[config.mk]
export PLATFORM = ihp-sg13g2
export DESIGN_NAME = exmem_mem_access
export DESIGN_NICKNAME = d
export VERILOG_FILES = /design/src/rtl/cpu_types_pkg.sv /design/src/rtl/access_timer.sv /design/src/rtl/exmem_mem_access.sv
export SDC_FILE = /design/constraint.sdc
export NUM_CORES = 1
export LEC_CHECK = 0
export BUFFER_PORTS_ARGS = -buffer_cell sg13g2_buf_4
export CELL_PAD_IN_SITES_DETAIL_PLACEMENT = 1
export CELL_PAD_IN_SITES_GLOBAL_PLACEMENT = 1
export CORE_ASPECT_RATIO = 0.8
export CORE_MARGIN = 30
export CORE_UTILIZATION = 35
export CTS_BUF_LIST = sg13g2_buf_8
export DETAILED_ROUTE_END_ITERATION = 10
export MAX_ROUTING_LAYER = Metal4
export PLACE_DENSITY_LB_ADDON = 0.1
export SETUP_SLACK_MARGIN = 0.05
export SLEW_MARGIN = 15
export SYNTH_ARGS = -nofsm -noshare
export SYNTH_HDL_FRONTEND = slang
export SYNTH_SLANG_ARGS = --single-unit
[constraint.sdc]
create_clock -name CLK -period 3.3 [get_ports CLK]
set_input_delay 0.165 -clock CLK [delete_from_list [all_inputs] [get_ports CLK]]
set_output_delay 0.165 -clock CLK [all_outputs]
set_load 0.005 [all_outputs]
[src/rtl/cpu_types_pkg.sv]
// Shared CPU datapath types: the machine word and the memory-stage FSM encoding.
// Latency: n/a (types only).
// Backpressure: n/a (types only).
package cpu_types_pkg;

  typedef logic [31:0] word_t;

  typedef enum logic [1:0] {
    IDLE   = 2'd0,
    ACCESS = 2'd1,
    DONE   = 2'd2,
    HALTED = 2'd3
  } memacc_state_t;

endpackage

[src/rtl/access_timer.sv]
// Wait counter for an outstanding data-memory access; flags when the wait budget is used up.
// Latency: expired is a pure compare on the registered count (valid in the same cycle).
// Backpressure: none; en advances the count, clr (higher priority) returns it to zero.
//
// Ports: CLK/nRST clock and synchronous active-low reset; en counts one waiting
// cycle; clr restarts the count; expired is high while the count equals TIMEOUT-1.
module access_timer #(
  parameter int TIMEOUT = 1024
) (
  input  logic CLK,
  input  logic nRST,
  input  logic en,
  input  logic clr,
  output logic expired
);

  localparam int W = (TIMEOUT > 1) ? $clog2(TIMEOUT) : 1;

  logic [W-1:0] cnt;

  assign expired = (cnt == W'(TIMEOUT - 1));

  // The count saturates at TIMEOUT-1; the owner aborts the access in that cycle
  // and clears the count on the following one.
  always_ff @(posedge CLK) begin
    if (!nRST) begin
      cnt <= '0;
    end else if (clr) begin
      cnt <= '0;
    end else if (en && !expired) begin
      cnt <= cnt + W'(1);
    end
  end

endmodule

[src/rtl/exmem_mem_access.sv]
// Memory-stage controller behind the EX/MEM latch: issues dmem REN/WEN, stalls until dhit, captures load data.
// Latency: request issued combinationally in the cycle the instruction appears; dhit in that cycle costs 0 stalls.
// Backpressure: mem_stall freezes all pipeline latches while an access waits for dhit (dropped on timeout).
//
// Ports: ex_* are the latched EX/MEM fields (ex_valid = live instruction), pipe_hold
// is another hazard freezing EX/MEM; dhit/dmemload come from memory; dmemREN/WEN/
// addr/store go to memory; load_data feeds MEM/WB; halt and mem_err are sticky
// status bits; stall_cycles counts cycles with mem_stall high.
module exmem_mem_access
  import cpu_types_pkg::*;
#(
  parameter int TIMEOUT = 1024,
  parameter int CNT_W   = 32
) (
  input  logic             CLK,
  input  logic             nRST,
  input  logic             ex_dren,
  input  logic             ex_dwen,
  input  logic             ex_halt,
  input  logic [31:0]      ex_addr,
  input  logic [31:0]      ex_store,
  input  logic             ex_valid,
  input  logic             pipe_hold,
  input  logic             dhit,
  input  logic [31:0]      dmemload,
  output logic             dmemREN,
  output logic             dmemWEN,
  output logic [31:0]      dmemaddr,
  output logic [31:0]      dmemstore,
  output logic             mem_stall,
  output logic [31:0]      load_data,
  output logic             halt,
  output logic             mem_err,
  output logic [CNT_W-1:0] stall_cycles
);

  memacc_state_t    state;
  word_t            ld_q;
  logic             halt_q;
  logic             err_q;
  logic [CNT_W-1:0] stall_cnt;

  logic req;
  logic aligned;
  logic is_store;
  logic active;
  logic expired;

  assign req      = ex_valid & (ex_dren | ex_dwen) & ~halt_q & ~err_q;
  assign aligned  = (ex_addr[1:0] == 2'b00);
  assign is_store = ex_dwen;  // both enables set is treated as a store

  // "active" means a request is on the memory bus this cycle. The IDLE cycle in
  // which an aligned request shows up already counts as the first ACCESS cycle,
  // so the request is driven combinationally instead of from registered state.
  always_comb begin
    active = 1'b0;
    case (state)
      IDLE:    active = req & aligned;
      ACCESS:  active = 1'b1;
      default: active = 1'b0;
    endcase
    if (!nRST) active = 1'b0;
  end

  assign dmemREN   = active & ~is_store;
  assign dmemWEN   = active & is_store;
  // EX/MEM is frozen by mem_stall, so ex_addr/ex_store stay stable until dhit.
  assign dmemaddr  = active ? ex_addr  : 32'd0;
  assign dmemstore = active ? ex_store : 32'd0;
  // The pipeline advances in the dhit cycle itself, and also in the cycle the
  // access is abandoned on timeout.
  assign mem_stall = active & ~dhit & ~expired;

  assign load_data    = ld_q;
  assign halt         = halt_q;
  assign mem_err      = err_q;
  assign stall_cycles = stall_cnt;

  access_timer #(
    .TIMEOUT (TIMEOUT)
  ) u_timer (
    .CLK     (CLK),
    .nRST    (nRST),
    .en      (active & ~dhit),
    .clr     (~active | dhit),
    .expired (expired)
  );

  always_ff @(posedge CLK) begin
    if (!nRST) begin
      state     <= IDLE;
      ld_q      <= '0;
      halt_q    <= 1'b0;
      err_q     <= 1'b0;
      stall_cnt <= '0;
    end else begin
      if (mem_stall) stall_cnt <= stall_cnt + CNT_W'(1);

      if (active && dhit && !is_store) ld_q <= dmemload;

      if (active) begin
        if (dhit) begin
          // If EX/MEM stays frozen, the served instruction is still sitting
          // there next cycle; DONE keeps it from being issued a second time.
          state <= pipe_hold ? DONE : IDLE;
        end else if (expired) begin
          err_q <= 1'b1;
          state <= IDLE;
        end else begin
          state <= ACCESS;
        end
      end else begin
        case (state)
          IDLE: begin
            if (req) begin
              // Only reachable for a misaligned address: never issued, retires
              // with load_data untouched.
              err_q <= 1'b1;
            end else if (ex_valid && ex_halt) begin
              halt_q <= 1'b1;
              state  <= HALTED;
            end
          end
          DONE: begin
            if (!pipe_hold || !ex_valid) state <= IDLE;
          end
          default: state <= state;  // HALTED is left only through reset
        endcase
      end
    end
  end

endmodule

# --- Word-level counts from Yosys, hierarchy flattened ---
# Index checks and enable logic that the tools add are counted.
totals:
  reg_bits: 78
  inputBits: 104
classes:
  addsub: 2
  n_eq_ne: 8
  muxes: 17
  n_bitwise: 18
  reduce_logical: 18
ops:
  columns: ["operator", "n"]
  rows:
  - ["32-bit 2-to-1 mux", 2]
  - ["32-bit by 1-bit adder with 32-bit output (second input constant)", 1]
  - ["2-bit 2-to-1 mux", 6]
  - ["4-bit AND reduction", 3]
  - ["10-bit by 1-bit adder with 10-bit output (second input constant)", 1]
  - ["10-bit == test (second input constant)", 1]
  - ["3-bit != test (second input constant)", 3]
  - ["1-bit AND", 8]
  - ["1-bit inverter", 8]
  - ["1-bit 2-to-1 mux", 7]
  - ["1-bit logical AND", 4]
  - ["1-bit zero test", 4]
  - ["2-bit zero test", 2]
  - ["2-bit case mux with 2 select lines", 1]
  - ["2-bit nonzero test", 2]
  - ["3-bit nonzero test", 1]
  - ["2-bit by 1-bit == test with 1-bit output (second input constant)", 1]
  - ["2-bit == test (second input constant)", 1]
  - ["2-bit by 1-bit != test with 1-bit output (second input constant)", 1]
  - ["2-bit != test (second input constant)", 1]
  - ["1-bit OR", 2]
  - ["1-bit case mux with 2 select lines", 1]
  - ["2-bit OR reduction", 1]
  - ["1-bit logical OR", 1]

# --- Depth between registers and ports, before layout ---
# Gate-level depths: netlist of the first run.
depth:
  depth_word: 10
  ltp_mapped: 9
  depth_no_buf: 7

# --- By module ---
# Synthesis of the first run repeated with hierarchy kept, for this count alone.
hier_totals:
  hier_cells: 522
  area_unflattened_um2: 7912.6
modules_own_cells:
  columns: ["mod", "instances", "cells_each", "area_per_inst_um2", "seq_area_each_um2"]
  rows:
  - ["exmem_mem_access", 1, 464, 6963.7, 3331.2]
  - ["access_timer", 1, 58, 948.9, 489.9]

# --- Worst setup path before layout of the first run ---
# No wires, ideal clock.
synth_timing:
  path_type: "register to register"
  start: "register u_timer.cnt[1]"
  end: "register stall_cnt[28] (netlist: stall_cycles[28])"
  setup_time_ps: 122
  arrival_ps: 1061
  t_required_ps: 3178
  slack_ps: 2117
  stages_incl_launch_ff: 10
  synth_period_minus_slack_ps: 1183
  path_cell_list: "dfrbpq_1 -> and4_1 -> buf_2 -> nand4_1 -> buf_2 -> nand4_1 -> buf_4 -> buf_8 -> nor3_1 -> mux2_1"
synth_via:
  elab_chain_cells: 3
synth_lines:
  columns: ["element", "line_no", "rtl"]
  rows:
  - ["start, declared", "access_timer.sv:19", "logic [W-1:0] cnt;"]
  - ["start signal, assigned", "access_timer.sv:31", "cnt <= cnt + W'(1);"]
  - ["10-bit == test", "access_timer.sv:21", "assign expired = (cnt == W'(TIMEOUT - 1));"]
  - ["1-bit inverter", "exmem_mem_access.sv:73", "assign mem_stall = active & ~dhit & ~expired;"]
  - ["1-bit AND", "exmem_mem_access.sv:73", null]
  - ["end signal, assigned", "exmem_mem_access.sv:98", "if (mem_stall) stall_cnt <= stall_cnt + CNT_W'(1);"]
  - ["end, declared", "exmem_mem_access.sv:41", "logic [CNT_W-1:0] stall_cnt;"]
# No other way between the ends.
# A chain may end at the register's enable or synchronous reset.

# --- Worst setup path after layout of the first run ---
layout_timing:
  start: "register halt_q (netlist: halt)"
  end: "output dmemstore[24]"
layout_via:
  elab_chain_cells: 7
layout_lines:
  columns: ["element", "line_no", "rtl"]
  rows:
  - ["start, declared", "exmem_mem_access.sv:39", "logic halt_q;"]
  - ["start signal, assigned", "exmem_mem_access.sv:94", "halt_q <= 1'b0;"]
  - ["start signal, assigned", "exmem_mem_access.sv:121", "halt_q <= 1'b1;"]
  - ["1-bit inverter", "exmem_mem_access.sv:49", "assign req = ex_valid & (ex_dren | ex_dwen) & ~halt_q & ~err_q;"]
  - ["1-bit AND (2 in a row)", "exmem_mem_access.sv:49", null]
  - ["1-bit AND", "exmem_mem_access.sv:59", "IDLE: active = req & aligned;"]
  - ["1-bit case mux with 2 select lines", "exmem_mem_access.sv:58", "case (state)"]
  - ["1-bit 2-to-1 mux", "exmem_mem_access.sv:63", "if (!nRST) active = 1'b0;"]
  - ["32-bit 2-to-1 mux", "exmem_mem_access.sv:70", "assign dmemstore = active ? ex_store : 32'd0;"]
  - ["end, declared", "exmem_mem_access.sv:29", "output logic [31:0] dmemstore,"]
# No other way between the ends.

==> metrics.md, run 1 <==
| Metric | Value |
|---|---|
| Status | finished with violations |
| Violated checks | fanout limit |
| Initial Utilization | 0.357 |
| # IOs | between 200 and 250 |
| Distinct cells, synth | 32 |
| Sequence of cells on the critical path | nor2b_2, nand4_1, a21oi_1, buf_1, buf_1, buf_1, buf_1, and2_1, buf_4 |
| CTS tree | built |
| Cell accounting for the most synthesized area | dfrbpq_1 |
| Initial antenna violation count | 0 |
| Syn-to-layout area delta | 54.8% |
| Vias/cell | 5.12 |
| Worst-margin pin slew | 0.421 ns |
| Die ar. | 44,300 µm² |
| Clk Latency, worst-skew pair | between 0.2 and 0.25 ns |
| Max-cap violations | 0 |
| Mapped Cells | 473 |
| CTS root buffer | buf_8 |
| DRT antenna net count | 0 |
| Leak pwr | 638 nW |
| CTS Sinks | 78 |
| CP max stage delay | 0.26 ns |
| Core ar. | around 22,000 µm² |
| Fraction of the cycle the final worst path needs | 0.604 |
| Placer Congestion | 0.855 |
| Seq cells post-synth | 78 |
| RSZ-0062 raised after global routing | no |
| Pin count of the biggest net entering global routing | 17 |
| Vias in the first global route | 4,708 |
| Hold-fix buffers at CTS | 0 |
| Tap Count | 0 |
| Reg-to-reg startpoint | stall_cycles[10]$_SDFFE_PN0P_ |
| GR Util Metal3 | 0.140 |
| Most common cell after layout, fill and taps aside | buf_4 |
| Clock transition at path regs | about 0.030 ns |
| R2R setup slack | 1.56 ns |
| Port bufs | 236 |
| Routing usage on Metal2 | 0.187 |
| Top FF cell, synth | dfrbpq_1 |
| Post-synthesis area per instance | between 15 and 20 µm² |
| # diodes | 0 |
| Total wire length | around 27,000 µm |
| Setup TNS | 0 ns |
| YS warnings | 1 |
| Metal4 track utilization from global routing | 0 |
| Slew Viols, Final | 0 |
| Tmin final | 1.99 ns |
| Global route hottest layer | Metal2 |
| NumNets Final | 911 |
| Max-fanout violation count | 1 |
| Total global routing overflow | 0 |
| Initial drt markers | 199 |
| CP required | 3.13 ns |
| Post-synthesis sequential area ratio | 0.483 |
| DRC viols | 0 |
| Post-CTS resize count | 0 |
| Slew Limit Headroom | 0.832 |
| Share of cells above drive strength 1 | 0.320 |
| Startpoint Class | flop |
| TritonRoute pass-1 iters | 4 |
| Fmax | between 500 and 600 MHz |
| Power per cell area | around 180 nW/µm² |
| Hold Vio Cnt, Final | 0 |
| Routed wire length per instance | 33.7 µm |
| Post-DP HPWL | between 20,000 and 25,000 µm |
| Post-CTS Setup Bufs | 0 |
| CP Max Fanout | 8 |
| Data arrival, critical path | 1.83 ns |
| Worst VDD drop | 2.89 mV |
| CP most frequent cell | buf_1 |
| Worst R2R Path Depth | 7 |
| Crit. Startpoint | halt$_SDFFE_PN0P_ |
| Hold_ws | roughly 0.13 ns |
| Chip width | 228 µm |
| Reg2reg end | stall_cycles[24]$_SDFFE_PN0P_ |
| Top-area cell type share of the netlist area | 0.483 |
| CP endpoint kind | output pin |
| # setup viols final | 0 |
| Synth area leaders | dfrbpq_1 (48%), and2_1 (14%), mux2_1 (12%), nor2_1 (3.2%), buf_2 (2.3%) |
| H-tree levels | 4 |
| CTS Buffer Depth | 2 |
| Critical path class | reg2out |
| Worst min-delay path class | in2reg |
| Setup crit end | dmemstore[24] |
| Die H | 194 µm |
| Cell row count | 35 |
| Commonest non-fill, non-tap cells in the layout | buf_4 (236), and2_1 (122), dfrbpq_1 (78), tiehi (78), mux2_1 (52) |
| First-pass GRT wire length | 39,300 µm |
| CP max-delay cell | a21oi_1 |
| Via count | 4,135 |
| Total GRT Usage | 0.111 |
| Inserted Clock Buffers | 17 |
| Fill count | 1,502 |
| Layout Skew | 0.00836 ns |
| Mapped cell area | about 7900 µm² |
-- metal layers --
metal	vias up	wire length [µm]
Metal4	0	91
Metal2	1880	13900
Metal1	2234	-
Metal5	-	0
Metal3	21	13300
-- flip-flops by register name (all words and copies together), names as in the netlist --
signal and flops:
halt 1, state 2, stall_cycles 32, mem_err 1
u_timer.cnt 10, load_data 32
-- kinds of logic after synthesis --
| kind of cell | share of synthesized area |
|---|---|
| simple gates | 0.286 |
| flops | 0.483 |
| xor+xnor | 0.00735 |
| buf+inv | 0.0535 |
| mux | 0.119 |
| other cells | 0.000918 |
| compound gates | 0.0494 |
-- worst max-delay path: cells and delay by family, from the launching register on --
family	cells	cell delay [ns]
compound gates	1	0.26
flops	1	0.20
simple gates	3	0.36
buf+inv	5	0.78
-- metrics by stage --
step	power [mW]	instance area [µm²]	instances	util	setup WS (ns)
3_5_place_dp	1.54	11800	788	0.534	1.47
5_1_grt	2.22	12200	807	0.552	1.05
2_1_floorplan	1.39	8460	550	-	2.12
3_3_place_gp	1.53	11800	788	0.534	1.58
4_1_cts	2.17	12200	807	0.552	1.29
6_report	2.15	12200	807	0.552	1.31
-- power breakdown --
part | switching [mW] | internal, mW
registers | 0.00752 | 1.30
logic | 0.0920 | 0.133
clock network | 0.246 | 0.376
total | 0.346 | 1.80
-- cell usage after synthesis (2+ instances only) --
library cell	n
and2_1	122
dfrbpq_1	78
mux2_1	52
nor2_1	35
buf_2	20
nand2_1	18
o21ai_1	18
a21oi_1	15
inv_1	15
nand3_1	15
nor3_1	13
buf_1	12
nand4_1	11
nor4_1	9
a21o_1	6
and4_1	6
or3_1	5
nor2b_1	4
and3_1	3
xor2_1	3
buf_8	2
-- worst min path at each step --
stage,start,to,cells after the start
2_1_floorplan,ex_valid,state[1]$_SDFFE_PN0P_,2
3_3_place_gp,u_timer.cnt[9]$_SDFFE_PP0P_,u_timer.cnt[9]$_SDFFE_PP0P_,2
3_5_place_dp,stall_cycles[2]$_SDFFE_PN0P_,stall_cycles[2]$_SDFFE_PN0P_,1
4_1_cts,ex_valid,state[1]$_SDFFE_PN0P_,3
5_1_grt,pipe_hold,state[1]$_SDFFE_PN0P_,3
6_report,ex_valid,state[1]$_SDFFE_PN0P_,3
-- area by class of cell --
class / instances / area, µm² / share of cell area
sequential: 78 / 3820 / 0.312
clock buffer: 17 / 401 / 0.0328
multi-input combinational: 343 / 3650 / 0.298
timing repair buffer: 273 / 3690 / 0.302
clock inverter: 2 / 10.9 / 0.000890
tie: 78 / 566 / 0.0463
inverter: 16 / 92.5 / 0.00756
Power figures use the tool's default switching activity.
==> run 2, diff against run 1 <==
Settings changed: CORE_UTILIZATION 35 to 33.
Clock period 3.3 ns to 1.8 ns, I/O delays scaled along.
==> metrics.md, run 2 (synthesis results as in run 1) <==
| Metric | Value |
|---|---|
| Status | finished with violations |
| Violated checks | fanout limit |
| Syn-to-layout area delta | 56.0% |
| Data arrival, critical path | 1.50 ns |
| CTS Buffer Depth | 2 |
| R2R setup slack | 0.30 ns |
| Max-fanout violation count | 1 |
| NumNets Final | 921 |
| Initial Utilization | 0.337 |
| Chip width | approximately 230 µm |
| Initial drt markers | roughly 160 |
| DRC viols | 0 |
| Leak pwr | between 700 and 800 nW |
| Worst Hold Path EP | state[1]$_SDFFE_PN0P_ |
| Power per cell area | 321 nW/µm² |
| Worst R2R Path Depth | 6 |
| Tmin final | 1.59 ns |
| Setup TNS | 0 ns |
| Worst-margin pin slew | 0.420 ns |
| Cell row count | 36 |
| Slew Limit Headroom | 0.833 |
| CTS Sinks | 78 |
| Vias in the first global route | 4,756 |
| Worst min-delay path class | in2reg |
| Critical path class | reg2out |
| Fill count | 1,581 |
| # setup viols final | 0 |
| Pin count of the biggest net entering global routing | 17 |
| Via count | 4,104 |
| Startpoint Class | flop |
| Routed wire length per instance | 33.6 µm |
| # diodes | 0 |
| DRT antenna net count | 0 |
| Share of cells above drive strength 1 | 0.323 |
| Max-cap violations | 0 |
| Total Power | 3.96 mW |
| Fin cells | between 800 and 900 |
| Die ar. | 46,200 µm² |
| Post-DP HPWL | 24,000 µm |
| Fraction of the cycle the final worst path needs | 0.885 |
| Port bufs | 236 |
| TritonRoute pass-1 iters | 4 |
| Hold Vio Cnt, Final | 0 |
| Fin util | 0.526 |
| Die H | 198 µm |
| Clk Latency, worst-skew pair | around 0.23 ns |
| Placer Congestion | 0.898 |
| Placed Cells | roughly 800 |
| Post-CTS Setup Bufs | 0 |
| CTS root buffer | buf_8 |
| Min-delay src | dhit |
| Initial antenna violation count | 0 |
| Reg-to-reg startpoint | stall_cycles[9]$_SDFFE_PN0P_ |
| Inserted Clock Buffers | 17 |
| CP Max Fanout | 8 |
| First-pass GRT wire length | 38,900 µm |
| RSZ-0062 raised after global routing | no |
| Commonest non-fill, non-tap cells in the layout | buf_4 (237), and2_1 (122), dfrbpq_1 (78), tiehi (78), mux2_1 (52) |
| Layout Skew | 0.00520 ns |
| Fmax | 628 MHz |
| Most common cell after layout, fill and taps aside | buf_4 |
| Total wire length | 27,400 µm |
| # IOs | 237 |
| Reg2reg end | stall_cycles[30]$_SDFFE_PN0P_ |
| Total global routing overflow | 0 |
| Vias/cell | 5.02 |
| Clock transition at path regs | 0.03 ns |
| CP required | ~1.7 ns |
| H-tree levels | 4 |
| WHS Path Cells | 3 |
| Slew Viols, Final | 0 |
| CP endpoint kind | output pin |
| Tap Count | 0 |
| Worst VDD drop | 6.54 mV |
| Core ar. | 23,400 µm² |
| CTS tree | built |
| Total GRT Usage | 0.109 |
[run 2: worst max-delay path by stage]
stage                                   from                       endpoint  slack, ns  cells past startpoint
2_1_floorplan    u_timer.cnt[1]$_SDFFE_PP0P_  stall_cycles[28]$_SDFFE_PN0P_       0.62                      9
3_3_place_gp                        ex_valid  stall_cycles[11]$_SDFFE_PN0P_       0.32                      9
3_5_place_dp   stall_cycles[10]$_SDFFE_PN0P_  stall_cycles[30]$_SDFFE_PN0P_       0.29                      6
4_1_cts                    halt$_SDFFE_PN0P_                  dmemstore[19]        0.1                      8
5_1_grt                    halt$_SDFFE_PN0P_                   dmemaddr[15]       0.07                      8
6_report                   halt$_SDFFE_PN0P_                   dmemaddr[20]       0.21                      8
[run 2: area by class of cell]
type	instances	area (µm²)	area share
clock buffers	17	401	0.0325
clock inverters	2	10.9	0.000883
inverters	16	92.5	0.00750
multi-input cells	343	3660	0.297
flip-flops and latches	78	3820	0.310
tie cells	78	566	0.0459
repair buffers	283	3780	0.307
[run 2: where the power goes]
part	total [mW]	internal, mW	switching [mW]
clock network	1.15	0.690	0.459
registers	2.39	2.38	0.0134
logic	0.421	0.246	0.174
[run 2: repair_timing]
| item | 4_1_cts | 5_1_grt |
|---|---|---|
| resized for setup | 0 | 2 |
| setup endpoints to repair | 0 | 15 |
| hold buffers | 0 | 0 |
[run 2: per-layer routing]
layer,wire length (µm),vias to the layer above,track usage
Metal1,-,2255,-
Metal2,13700,1833,0.176
Metal3,13700,16,0.142
Metal4,73,0,0
Metal5,0,-,-
[run 2: critical path, stage by stage, from the launching register on]
cell	delay, ns
dfrbpq_1	0.20
nor2b_2	0.08
nand4_1	0.17
a21oi_2	0.16
buf_2	0.15
buf_2	0.14
buf_1	0.16
and2_1	0.13
buf_4	0.09
[run 2: metrics by stage]
stage / area [µm²] / hold WS (ns) / setup WS (ns)
2_1_floorplan: 8460 / 0.207 / 0.617
3_5_place_dp: 11900 / 0.314 / 0.295
5_1_grt: 12300 / 0.0661 / 0.0680
6_report: 12300 / 0.0719 / 0.207
3_3_place_gp: 11900 / 0.300 / 0.322
4_1_cts: 12300 / 0.0639 / 0.0976
==> run 3, diff against run 2 <==
Settings changed: PLACE_DENSITY set to 0.76, PLACE_DENSITY_LB_ADDON 0.1 to unset, REMOVE_ABC_BUFFERS set to 1.
==> metrics.md, run 3 (synthesis results as in run 1) <==
| Metric | Value |
|---|---|
| Status | finished with violations |
| Violated checks | fanout limit |
| Commonest non-fill, non-tap cells in the layout | buf_4 (236), and2_1 (122), dfrbpq_1 (78), tiehi (78), mux2_1 (52) |
| Worst min-delay path class | in2reg |
| Max-cap violations | 0 |
| Vias/cell | 5.29 |
| Fin util | 0.526 |
| Total Power | 3.95 mW |
| Vias in the first global route | ~4,600 |
| CTS tree | built |
| Critical path class | reg2out |
| Placer Congestion | around 0.82 |
| TritonRoute pass-1 iters | 4 |
| Slew Viols, Final | 0 |
| Total global routing overflow | 0 |
| Post-CTS resize count | 0 |
| Wire length on Metal3 | 11,600 µm |
| Initial antenna violation count | 0 |
| Clock transition at path regs | 0.03 ns |
| DRT antenna net count | 0 |
| Clk Latency, worst-skew pair | approximately 0.23 ns |
| Via count | 4,299 |
| Die ar. | 46,200 µm² |
| # diodes | 0 |
| CTS Buffer Depth | 2 |
| # IOs | 237 |
| Fmax | 636 MHz |
| RSZ-0062 raised after global routing | no |
| Routed wire length per instance | 32.5 µm |
| Post-CTS Setup Bufs | 0 |
| Tap Count | 0 |
| DRC viols | 0 |
| Worst VDD drop | between 4 and 5 mV |
| Post-route cell area | around 12,000 µm² |
| Most common cell after layout, fill and taps aside | buf_4 |
| Max-fanout violation count | 1 |
| NumNets Final | 917 |
| Startpoint Class | flop |
| Pin count of the biggest net entering global routing | 17 |
| Tmin final | 1.57 ns |
| Inserted Clock Buffers | 17 |
| Total wire length | roughly 26,000 µm |
| Sequence of cells on the critical path | nor2b_2, nand4_1, a21oi_1, buf_1, buf_1, and2_1, buf_4 |
| Chip width | 233 µm |
| Layout Skew | about 0.0023 ns |
| Metal4 wire length | 266 µm |
| CTS root buffer | buf_8 |
| CP most frequent cell | buf_1 |
| First-pass GRT wire length | 37,600 µm |
| Die H | 198 µm |
| Port bufs | 236 |
| Fill count | 1,595 |
| CP Max Fanout | 8 |
| CP endpoint kind | output pin |
| Hold-fix buffers at CTS | 0 |
| Placed Area | 11,900 µm² |
| Slew Limit Headroom | 0.866 |
| Setup TNS | 0 ns |
| CP required | about 1.7 ns |
| Core ar. | between 20,000 and 25,000 µm² |
| Hold Vio Cnt, Final | 0 |
| CP max stage delay | 0.25 ns |
| R2R setup slack | ~0.31 ns |
| Metal2 Routed Length | 14,500 µm |
| CP max-delay cell | a21oi_1 |
| Cell row count | 36 |
| # setup viols final | 0 |
| Area occupied by multi-input gates | about 3700 µm² |
| Fraction of the cycle the final worst path needs | 0.873 |
| Data arrival, critical path | 1.48 ns |
| Total GRT Usage | 0.104 |
| H-tree levels | 4 |
| Initial drt markers | 199 |
| CTS Sinks | 78 |
| Reg area | 3820 µm² |
| Leak pwr | 717 nW |
| Post-DP HPWL | 22,800 µm |
| Initial Utilization | 0.337 |
| Worst-margin pin slew | around 0.34 ns |
| Syn-to-layout area delta | 56.1% |
| Power per cell area | 320 nW/µm² |
| Share of cells above drive strength 1 | 0.326 |
==> run 3: changes by cell type in the layout (fill, tap and decap cells not counted), sizes merged <==
| cell | previous run | this run |
|---|---|---|
| buf | 300 | 296 |
==> run 3: final timing paths <==
check,depth (start not counted),from,to
max,7,halt$_SDFFE_PN0P_,dmemstore[19]
min,3,ex_valid,state[1]$_SDFFE_PN0P_
max reg2reg,7,stall_cycles[10]$_SDFFE_PN0P_,stall_cycles[22]$_SDFFE_PN0P_
min reg2reg,2,u_timer.cnt[3]$_SDFFE_PP0P_,u_timer.cnt[3]$_SDFFE_PP0P_
==> run 3: per-stage QoR <==
stage | cells | setup WS (ns) | hold slack [ns]
final | 813 | 0.228 | 0.0894
after global routing | 813 | 0.0732 | 0.0833
after CTS | 813 | 0.165 | 0.0788
after detailed placement | 794 | 0.361 | 0.295
after global placement | 794 | 0.399 | 0.286
after floorplan | 515 | -0.265 | 0.175
==> run 3: worst max-delay path: cells and delay by family, from the launching register on <==
family / cells / cell delay (ns)
flops: 1 / 0.20
buf+inv: 3 / 0.44
simple gates: 3 / 0.35
compound gates: 1 / 0.25
==> run 3: final cells by class <==
class / instances / area share
clock inverter: 2 / 0.000882
multi-input combinational: 343 / 0.296
sequential: 78 / 0.310
tie: 78 / 0.0459
clock buffer: 17 / 0.0325
inverter: 16 / 0.00750
timing repair buffer: 279 / 0.308
==> run 3: report_power, final <==
part / internal [mW] / total (mW) / switching, mW
combinational: 0.248 / 0.413 / 0.165
clock: 0.690 / 1.14 / 0.455
sequential: 2.38 / 2.39 / 0.0141
==> run 3: layer usage <==
metal | part of all wire | up-vias | GRT usage
Metal5 | 0 | - | -
Metal4 | 0.010 | 0 | 0.00114
Metal3 | 0.44 | 47 | 0.119
Metal2 | 0.55 | 2008 | 0.186
Metal1 | - | 2244 | -
